==> src/rtl/mtimer.sv <==
// Machine-mode timer: free-running 64-bit mtime with prescaler, mtimecmp compare
// register, ctrl.enable and a registered level interrupt behind a req/ack register bus.
module mtimer #(
    parameter int PRESCALE          = 1,
    parameter bit IRQ_AT_RESET_MASK = 1'b1
) (
    input  logic        clk,
    input  logic        rst_n,
    input  logic        req_i,
    input  logic        we_i,
    input  logic [4:0]  addr_i,
    input  logic [31:0] wdata_i,
    input  logic [3:0]  be_i,
    output logic [31:0] rdata_o,
    output logic        ack_o,
    output logic        err_o,
    output logic        timer_irq_o
);

    localparam logic [15:0] PRESC_LAST  = 16'(PRESCALE - 1);
    localparam logic [4:0]  A_MTIME_LO  = 5'h00;
    localparam logic [4:0]  A_MTIME_HI  = 5'h04;
    localparam logic [4:0]  A_MTCMP_LO  = 5'h08;
    localparam logic [4:0]  A_MTCMP_HI  = 5'h0C;
    localparam logic [4:0]  A_CTRL      = 5'h10;

    logic [63:0] mtime_q, mtime_d;
    logic [63:0] mtimecmp_q, mtimecmp_d;
    logic [31:0] hi_shadow_q, hi_shadow_d;
    logic [15:0] presc_q, presc_d;
    logic        enable_q, enable_d;
    logic        ack_q, ack_d;
    logic        err_q, err_d;
    logic [31:0] rdata_q, rdata_d;
    logic        irq_q, irq_d;

    logic accept, addr_bad, wr, rd, tick;

    function automatic logic [31:0] merge_bytes(input logic [31:0] old_w,
                                                input logic [31:0] new_w,
                                                input logic [3:0]  be);
        logic [31:0] r;
        r = old_w;
        for (int b = 0; b < 4; b++) begin
            if (be[b]) r[8*b +: 8] = new_w[8*b +: 8];
        end
        return r;
    endfunction

    always_comb begin
        accept   = req_i & ~ack_q;
        addr_bad = (addr_i[1:0] != 2'b00) || (addr_i > A_CTRL);
        wr       = accept & we_i & ~addr_bad;
        rd       = accept & ~we_i & ~addr_bad;
        tick     = enable_q && (presc_q == PRESC_LAST);

        mtime_d     = mtime_q;
        mtimecmp_d  = mtimecmp_q;
        hi_shadow_d = hi_shadow_q;
        presc_d     = presc_q;
        enable_d    = enable_q;
        ack_d       = accept;
        err_d       = accept & addr_bad;
        rdata_d     = '0;

        if (enable_q) begin
            presc_d = tick ? '0 : presc_q + 16'd1;
        end
        if (tick) begin
            mtime_d = mtime_q + 64'd1;
        end

        // A software write to mtime overrides the increment and restarts the prescaler.
        if (wr) begin
            case (addr_i)
                A_MTIME_LO: if (|be_i) begin
                    mtime_d = {mtime_q[63:32], merge_bytes(mtime_q[31:0], wdata_i, be_i)};
                    presc_d = '0;
                end
                A_MTIME_HI: if (|be_i) begin
                    mtime_d = {merge_bytes(mtime_q[63:32], wdata_i, be_i), mtime_q[31:0]};
                    presc_d = '0;
                end
                A_MTCMP_LO: mtimecmp_d[31:0]  = merge_bytes(mtimecmp_q[31:0], wdata_i, be_i);
                A_MTCMP_HI: mtimecmp_d[63:32] = merge_bytes(mtimecmp_q[63:32], wdata_i, be_i);
                A_CTRL:     if (be_i[0]) enable_d = wdata_i[0];
                default: ;
            endcase
        end

        if (rd) begin
            case (addr_i)
                A_MTIME_LO: begin
                    rdata_d     = mtime_q[31:0];
                    hi_shadow_d = mtime_q[63:32];
                end
                A_MTIME_HI: rdata_d = hi_shadow_q;
                A_MTCMP_LO: rdata_d = mtimecmp_q[31:0];
                A_MTCMP_HI: rdata_d = mtimecmp_q[63:32];
                A_CTRL:     rdata_d = {31'd0, enable_q};
                default: ;
            endcase
        end

        irq_d = enable_d & (mtime_d >= mtimecmp_d);
    end

    always_ff @(posedge clk) begin
        if (!rst_n) begin
            mtime_q     <= '0;
            mtimecmp_q  <= {64{IRQ_AT_RESET_MASK}};
            hi_shadow_q <= '0;
            presc_q     <= '0;
            enable_q    <= 1'b1;
            ack_q       <= 1'b0;
            err_q       <= 1'b0;
            rdata_q     <= '0;
            irq_q       <= 1'b0;
        end else begin
            mtime_q     <= mtime_d;
            mtimecmp_q  <= mtimecmp_d;
            hi_shadow_q <= hi_shadow_d;
            presc_q     <= presc_d;
            enable_q    <= enable_d;
            ack_q       <= ack_d;
            err_q       <= err_d;
            rdata_q     <= rdata_d;
            irq_q       <= irq_d;
        end
    end

    assign rdata_o     = rdata_q;
    assign ack_o       = ack_q;
    assign err_o       = err_q;
    assign timer_irq_o = irq_q;

endmodule

==> config.mk <==
export PLATFORM = asap7
export DESIGN_NAME = mtimer
export DESIGN_NICKNAME = d
export VERILOG_FILES = /design/src/rtl/mtimer.sv
export SDC_FILE = /design/constraint.sdc
export NUM_CORES = 1
export LEC_CHECK = 0
export BUFFER_PORTS_ARGS = -buffer_cell BUFx4_ASAP7_75t_R
export CAP_MARGIN = 20
export CORE_MARGIN = 2
export CORE_UTILIZATION = 25
export CORNER = TC
export DETAILED_ROUTE_END_ITERATION = 7
export PLACE_DENSITY = 0.4
export REMOVE_ABC_BUFFERS = 1
export SYNTH_ARGS = -nofsm -noshare
export SYNTH_HDL_FRONTEND = slang
export SYNTH_SLANG_ARGS = --single-unit
==> constraint.sdc <==
# times in ps, capacitances in fF
create_clock -name clk -period 640 [get_ports clk]
set_input_delay 32 -clock clk [delete_from_list [all_inputs] [get_ports clk]]
set_output_delay 32 -clock clk [all_outputs]
set_load 5 [all_outputs]
==> summary.md, run 1 <==
| Metric | Value |
|---|---|
| Run status | completed |
| Final total negative setup slack | 0 ps |
| Detailed Routing Iterations Pass 1 | 4 |
| CTS max path bufs | 3 |
| Proportion of layout cells with a drive suffix above 1 | 0.3381 |
| Area enclosed by the die boundary | about 0.0013 sq mm |
| Pin count of the biggest net entering global routing | slightly above 70 |
| Netlist cell types | 46 |
| DP HPWL | approximately 7.6 mm |
| Type of the worst setup path | flip-flop to flip-flop |
| Reg area | slightly above 60 sq um |
| Max Clk Rate | around 1600 MHz |
| Worst slew pin tran | around 270 ps |
| Post-DP Area | 263.9 sq um |
| WP data required | ~710 ps |
| Async set-reset flop share out of synthesis | 0 |
| TritonCTS clock tree | built |
| R2R Setup Slk | just under 20 ps |
| Reg-to-reg critical path startpoint | mtime_q[4] |
| Nature of the critical path endpoint | flip-flop |
| Worst min-delay path class | input pin to flip-flop |
| Via count of the routed design | between 20000 and 25000 |
| Count of final setup violators | 0 |
| Post-route fraction of the period consumed by the critical path | 0.9692 |
| Row count | about 120 |
| Die boundary height | 35.60 um |
| Number of flip-flops and latches in the synthesized netlist | between 200 and 250 |
| VDD IR-drop max | ~1.4 mV |
| Die Width | 35.60 um |
| Sum of buffers and inverters on the critical path | 1 |
| Netlist Area Pre-Place | roughly 250 sq um |
| Number of max-cap violations | 0 |
| Max Fanout on Critical Path | 13 |
| Layout Cell Area excl Fill | between 200 and 300 sq um |
| Average detailed-routed wire length per instance | approximately 4.1 um |
| Depth of the worst register-to-register path | 13 |
| Area of the multi-input gates | approximately 170 sq um |
| Total count of max-transition violations in the final report | 0 |
| Number of global-route vias before repair | about 19000 |
| R2R Path End | timer_irq_o |
| End of the critical path | timer_irq_o |
| Antenna diode instance count | 0 |
| Startpoint of the most critical setup path | mtime_q[4] |
| Initial core utilization | 0.2528 |
| Sequential fraction of the synthesis area | 0.2476 |
| DR vias/cell | roughly 9.0 |
| Leak Pwr | roughly 280 nW |
| Core Footprint | around 990 sq um |
| Syn-to-layout area delta | 9.075% |
| Setup clock skew after layout | 12.70 ps |
| Total of hold buffers inserted after clock tree synthesis | 30 |
| Min Clock Period, post-route | approximately 620 ps |
| TritonCTS sink count | roughly 210 |
| Post-DRT Antenna Nets | 0 |
| Number of buffers inserted by post-CTS setup repair | 0 |
| Fin. Hold Viols | 0 |
| Total track usage | 0.08975 |
| Number of inserted filler cells in the final layout | 4550 |
| Crit path DAT | between 600 and 700 ps |
| Total wire length after detailed routing | between 10 and 15 mm |
| Power density over the cells | 3152 mW/mm^2 |
| Most numerous cell on the critical path | OR5x1_ASAP7_75t_R |
| Largest incremental delay on the critical path | 76 ps |
| Global-route congestion overflow total | 0 |
| Number of I/O pins | 80 |
| Buffers on Ports | between 70 and 80 |
| # nets final | 2214 |
| Worst slew margin relative to its limit | 0.1630 |
| Post-synthesis area per instance | between 0.1 and 0.15 sq um |
| Root buf cell | BUFx8_ASAP7_75t_R |
| Logic depth of the worst setup path including buffers | 13 |
| Final weighted congestion in routability-driven placement | about 0.65 |
| Number of DRC markers in iteration 0 | roughly 560 |
| Delay-heaviest family, CP | simple AND/OR/NAND/NOR gates |
| Clock-pin slew on the worst setup and hold paths | 15 ps |
| Gate count of the mapped netlist | about 2100 |
| Clock network latency to the later pin of the worst-skew pair | between 90 and 100 ps |
| Post-CTS Resized | 0 |
| DRC errors left | 0 |
| Maximum level of the CTS H-tree | 1 |
| First-pass GRT wire length | 13.53 mm |
| Unrepaired setup endpoints after global routing | no |
| Cells traversed along the worst timing path | OR5x1 -> BUFx3 -> OR2x2 -> OR5x1 -> OR5x1 -> XOR2x2 -> AO221x1 -> XOR2x2 -> AND2x2 -> AND4x1 -> AND3x4 -> AND5x2 -> OA31x2 |
| Yosys warnings | 1 |
| Kind of launch point of the worst setup path | flip-flop |
| Clock buffer count from CTS | 16 |
| Pre-CTS setup slack | 20.15 ps |
| Ys flop type | DFFHQNx1_ASAP7_75t_R |
| Setup slack after layout | 19.68 ps |
| Slowest cell on crit path | OR5x1_ASAP7_75t_R |
| Power Total | approximately 860 uW |
-- Yosys cell counts (2+ instances only) --
master / n / area, sq um
AOI21x1_ASAP7_75t_R: 29 / 3.383
AND4x1_ASAP7_75t_R: 44 / 4.491
OR2x2_ASAP7_75t_R: 53 / 4.636
NAND2x1_ASAP7_75t_R: 206 / 18.02
OA22x2_ASAP7_75t_R: 4 / 0.5832
BUFx2_ASAP7_75t_R: 160 / 11.66
AO22x1_ASAP7_75t_R: 21 / 2.756
AND5x1_ASAP7_75t_R: 33 / 3.849
OAI21x1_ASAP7_75t_R: 35 / 4.082
AND3x1_ASAP7_75t_R: 93 / 8.136
NOR3x1_ASAP7_75t_R: 18 / 2.887
AO31x2_ASAP7_75t_R: 19 / 4.432
XOR2x2_ASAP7_75t_R: 27 / 4.330
OA21x2_ASAP7_75t_R: 90 / 9.185
AO222x2_ASAP7_75t_R: 2 / 0.3499
AOI22x1_ASAP7_75t_R: 3 / 0.4374
AOI211x1_ASAP7_75t_R: 7 / 1.225
OA31x2_ASAP7_75t_R: 21 / 4.593
BUFx6f_ASAP7_75t_R: 4 / 0.5832
OA222x2_ASAP7_75t_R: 2 / 0.3499
OA33x2_ASAP7_75t_R: 4 / 0.5832
OAI22x1_ASAP7_75t_R: 37 / 5.395
OR5x1_ASAP7_75t_R: 40 / 4.666
NOR2x1_ASAP7_75t_R: 109 / 9.535
XNOR2x2_ASAP7_75t_R: 32 / 5.132
AOI221x1_ASAP7_75t_R: 6 / 1.225
AO221x1_ASAP7_75t_R: 14 / 2.041
AND2x2_ASAP7_75t_R: 102 / 8.923
OR3x1_ASAP7_75t_R: 98 / 8.573
BUFx3_ASAP7_75t_R: 7 / 0.6124
MAJx2_ASAP7_75t_R: 12 / 1.575
OR4x1_ASAP7_75t_R: 87 / 8.879
NAND3x1_ASAP7_75t_R: 11 / 1.764
DFFHQNx1_ASAP7_75t_R: 212 / 61.82
OA211x2_ASAP7_75t_R: 102 / 11.90
OA221x2_ASAP7_75t_R: 4 / 0.9331
INVx1_ASAP7_75t_R: 171 / 7.480
AO32x1_ASAP7_75t_R: 35 / 4.082
AO33x2_ASAP7_75t_R: 4 / 0.5832
AO21x1_ASAP7_75t_R: 131 / 11.46
AO211x2_ASAP7_75t_R: 7 / 1.633
-- through the flow --
| stage | hold slack, ps | instances | util |
|---|---|---|---|
| 2_1_floorplan | 28.08 | 1929 | - |
| 3_3_place_gp | 68.15 | 2412 | 0.2672 |
| 3_5_place_dp | 68.84 | 2412 | 0.2672 |
| 4_1_cts | 0.06986 | 2468 | 0.2757 |
| 5_1_grt | 0.6012 | 2468 | 0.2757 |
| 6_report | 3.862 | 2468 | 0.2757 |
-- power breakdown --
part | internal, mW | switching [mW]
sequential | 0.397 | 0.00218
combinational | 0.0381 | 0.0666
clock | 0.199 | 0.155
-- worst reg2reg max path: cells and delay by family (launching register included) --
family,cells,stage delay [ps]
XOR/XNOR,2,67
flip-flops,1,59
AND/OR/NAND/NOR,8,377
AO/OA/AOI/OAI,2,67
buffers and inverters,1,36
-- cells in the final DEF (no fill, tap or decap), types with 32 or more instances in the layout --
cell	n
NAND2x1_ASAP7_75t_R	206
AND2x2_ASAP7_75t_R	102
OAI22x1_ASAP7_75t_R	37
BUFx4_ASAP7_75t_R	79
NOR2x1_ASAP7_75t_R	109
INVx1_ASAP7_75t_R	171
OR4x1_ASAP7_75t_R	87
OA211x2_ASAP7_75t_R	102
BUFx2_ASAP7_75t_R	33
OR3x1_ASAP7_75t_R	98
OA21x2_ASAP7_75t_R	90
AND5x1_ASAP7_75t_R	33
XNOR2x2_ASAP7_75t_R	32
AO21x1_ASAP7_75t_R	131
AND4x1_ASAP7_75t_R	44
OR2x2_ASAP7_75t_R	53
DFFHQNx1_ASAP7_75t_R	212
OR5x1_ASAP7_75t_R	40
AND3x1_ASAP7_75t_R	93
OAI21x1_ASAP7_75t_R	35
AO32x1_ASAP7_75t_R	35
BUFx3_ASAP7_75t_R	101
-- per-layer routing --
layer	share of wire	global-route usage	vias to the layer above	wire, um
M5	0.030	0.01697	2	303
M6	0.00020	0	0	2
M4	0.097	0.02544	180	969
M7	0	0	-	0
M2	0.40	0.2109	12580	3990
M3	0.47	0.1814	1651	4739
M1	-	-	7772	-
-- cell type report --
cell class,count,share of cell area
clock buffers,24,0.02243
clock inverters,2,0.0005354
inverters,171,0.02747
multi-input cells,1546,0.6147
flip-flops and latches,212,0.2270
well taps,291,0.03116
repair buffers,222,0.07672
-- worst min-delay path by stage --
stage,start,end,slack [ps],depth (start not counted)
6_report,wdata_i[26],mtimecmp_q[26],4,4
5_1_grt,wdata_i[28],mtimecmp_q[28],0.6,4
4_1_cts,wdata_i[28],mtimecmp_q[28],0.07,4
3_5_place_dp,req_i,ack_o,69,2
3_3_place_gp,req_i,ack_o,68,2
2_1_floorplan,rst_n,mtimecmp_q[0],28,1
-- registers in the layout, summed over array words and instances (netlist names) --
signal	count
presc_q	16
ack_o	1
hi_shadow_q	32
enable_q	1
err_o	1
timer_irq_o	1
rdata_o	32
mtime_q	64
mtimecmp_q	64
-- cell families after synthesis --
| kind of cell | share of synthesized area |
|---|---|
| AND/OR/NAND/NOR | 0.3403 |
| AO/OA/AOI/OAI | 0.2852 |
| buffers and inverters | 0.08193 |
| flip-flops | 0.2476 |
| XOR/XNOR | 0.03860 |
| adder cells (fa/ha/maj) | 0.006307 |
Power figures use the tool's default switching activity.
==> inputs of run 2 (changes only) <==
PLACE_DENSITY = 0.44   (was 0.4)
==> summary.md, run 2 (synthesized netlist as in run 1, its figures left out) <==
| Metric | Value |
|---|---|
| Pre-CTS setup slack | 26.98 ps (+6.829 ps) |
| Reg-to-reg critical path startpoint | mtime_q[17] |
| Cells traversed along the worst timing path | OR4x1 -> OR5x1 -> OR2x2 -> AO222x2 -> OR3x1 -> NAND2x1 -> AND4x1 -> AND3x1 -> AND5x1 -> AND3x1 -> AND5x2 -> OA31x2 |
| Reg area | 61.82 sq um (unchanged) |
| Largest incremental delay on the critical path | 82 ps (+6 ps) |
| Post-DRT Antenna Nets | 0 (unchanged) |
| Number of I/O pins | 80 (unchanged) |
| Row count | 116 (unchanged) |
| Slowest cell on crit path | DFFHQNx1_ASAP7_75t_R |
| Worst slew margin relative to its limit | 0.2562 (+0.09313) |
| Proportion of layout cells with a drive suffix above 1 | 0.3341 (-0.003976) |
| Maximum level of the CTS H-tree | 1 (unchanged) |
| Clock buffer count from CTS | 15 (-1) |
| Post-DP Area | 263.7 sq um (about the same) |
| Power density over the cells | 3002 mW/mm^2 (-4.8%) |
| Fin. Hold Viols | 0 (unchanged) |
| Sum of M3 wire segment lengths after detailed routing | 4.545 mm (-4.1%) |
| Commonest non-fill, non-tap cell in the layout | DFFHQNx1_ASAP7_75t_R |
| Nature of the critical path endpoint | flip-flop |
| Die boundary height | 35.60 um (unchanged) |
| Die Width | 35.60 um (unchanged) |
| Worst slew pin tran | 238.0 ps (-29.80 ps) |
| Unrepaired setup endpoints after global routing | no |
| Number of global-route vias before repair | 18730 (-0.98%) |
| DR WL M4 | 994 um (+2.6%) |
| Run status | completed |
| Depth of the worst register-to-register path | 12 (-1) |
| # nets final | 2204 (-0.45%) |
| Crit path DAT | 699 ps (+5 ps) |
| Global-route congestion overflow total | 0 (unchanged) |
| Count of final setup violators | 0 (unchanged) |
| Clock network latency to the later pin of the worst-skew pair | 88 ps (-6 ps) |
| R2R Setup Slk | 13 ps (-6 ps) |
| Type of the worst setup path | flip-flop to flip-flop |
| End of the critical path | timer_irq_o |
| VDD IR-drop max | 1.713 mV (+21%) |
| Antenna diode instance count | 0 (unchanged) |
| Leak Pwr | 274.5 nW (-1.1%) |
| Core Footprint | 987.7 sq um (unchanged) |
| Detailed Routing Iterations Pass 1 | 5 (+1) |
| Layout Cell Area excl Fill | 270.4 sq um (-0.71%) |
| DRC errors left | 0 (unchanged) |
| Post-route fraction of the period consumed by the critical path | 0.9794 (+0.01011) |
| Final hold slack | 2.780 ps (-1.082 ps) |
| Top library cells by usage in the layout, fill and taps aside | DFFHQNx1_ASAP7_75t_R, NAND2x1_ASAP7_75t_R, INVx1_ASAP7_75t_R |
| Total count of max-transition violations in the final report | 0 (unchanged) |
| Number of max-cap violations | 0 (unchanged) |
| DR vias/cell | 8.959 (-0.34%) |
| Via count of the routed design | 21990 (-0.86%) |
| Pin count of the biggest net entering global routing | 90 (+25%) |
| WP data required | 712 ps (about the same) |
| Max Clk Rate | 1595 MHz (-1.0%) |
| Final weighted congestion in routability-driven placement | 0.6275 (-4.2%) |
| Number of buffers inserted by post-CTS setup repair | 0 (unchanged) |
| DP HPWL | 7.349 mm (-3.4%) |
| Highest metal used | M5 |
| Most numerous cell on the critical path | AND3x1_ASAP7_75t_R |
| Total track usage | 0.08640 (-0.003350) |
| Total wire length after detailed routing | 9.626 mm (-3.8%) |
| Number of DRC markers in iteration 0 | 592 (+6.1%) |
| Area of the multi-input gates | 167.4 sq um (unchanged) |
| Setup slack after layout | 13.21 ps (-6.473 ps) |
| CTS max path bufs | 3 (unchanged) |
| Share of the core filled with cells | 0.2738 (-0.001948) |
| Area enclosed by the die boundary | 0.001267 sq mm (unchanged) |
| Root buf cell | BUFx8_ASAP7_75t_R |
| Number of inserted filler cells in the final layout | 4526 (-0.53%) |
| Kind of launch point of the worst setup path | flip-flop |
| Max Fanout on Critical Path | 8 (-5) |
| TritonCTS clock tree | built |
| Post-CTS Resized | 0 (unchanged) |
| Syn-to-layout area delta | 8.304% |
| Worst min-delay path class | input pin to flip-flop |
| Leading registers by flop count | mtime_q: 64 flops, mtimecmp_q: 64 flops |
| Initial core utilization | 0.2528 (unchanged) |
| R2R Path End | timer_irq_o |
| Buffers on Ports | 79 (unchanged) |
| Average detailed-routed wire length per instance | 3.921 um (-3.3%) |
| M2 routed wirelength after detailed routing | 3.811 mm (-4.5%) |
| TritonCTS sink count | 212 (unchanged) |
| Min Clock Period, post-route | 626.8 ps (+6.473 ps) |
| Clock-pin slew on the worst setup and hold paths | 17 ps (+2 ps) |
| First-pass GRT wire length | 13.14 mm (-2.9%) |
| Startpoint of the most critical setup path | mtime_q[17] |
| Setup clock skew after layout | 8.944 ps (-3.760 ps) |
## run 2: cell count changes in the layout (fill, tap and decap cells not counted), sizes merged
| cell | delta |
|---|---|
| BUF | -13 |
## run 2: worst min-delay path by stage
stage / startpoint / end / slack, ps / cells past startpoint
6_report: wdata_i[3] / mtimecmp_q[35] / 3 / 4
5_1_grt: wdata_i[3] / mtimecmp_q[35] / 1 / 4
4_1_cts: wdata_i[10] / mtimecmp_q[10] / 0.5 / 4
3_5_place_dp: req_i / ack_o / 70 / 2
3_3_place_gp: req_i / ack_o / 69 / 2
2_1_floorplan: rst_n / mtimecmp_q[0] / 28 / 1
## run 2: worst max-delay path, delay by kind of cell, from the launching register on
kind            cells  cell delay [ps]
flops               1               82
simple gates       10              450
compound gates      2               72
## run 2: what timing repair did
action,4_1_cts,5_1_grt
hold buffers,22,0
endpoints found under the hold margin,33,0
setup endpoints to repair,0,0
## run 2: metal layers
layer / up-vias / GRT usage
M1: 7749 / -
M2: 12500 / 0.2022
M3: 1563 / 0.1739
M4: 185 / 0.02814
M5: 0 / 0.01453
M6: 0 / 0
M7: - / 0
## run 2: cell type report
class / instances / area share
clock buffer: 20 / 0.01817
tap: 291 / 0.03138
timing repair buffer: 213 / 0.07457
inverter: 171 / 0.02766
clock inverter: 2 / 0.0005392
multi-input combinational: 1546 / 0.6191
sequential: 212 / 0.2286
## run 2: through the flow
step | power (mW) | TNS [ps] | std cells
finish | 0.8118 | 0 | 2455
global route | 0.8326 | 0 | 2455
CTS | 0.8170 | 0 | 2455
detailed placement | 0.5104 | 0 | 2411
global placement | 0.5107 | 0 | 2411
floorplan | 0.4630 | -72.48 | 1929
## run 2: report_power, final
part / internal, mW / total [mW] / switching (mW)
clock network: 0.160 / 0.311 / 0.151
logic: 0.0373 / 0.103 / 0.0650
registers: 0.397 / 0.399 / 0.00199
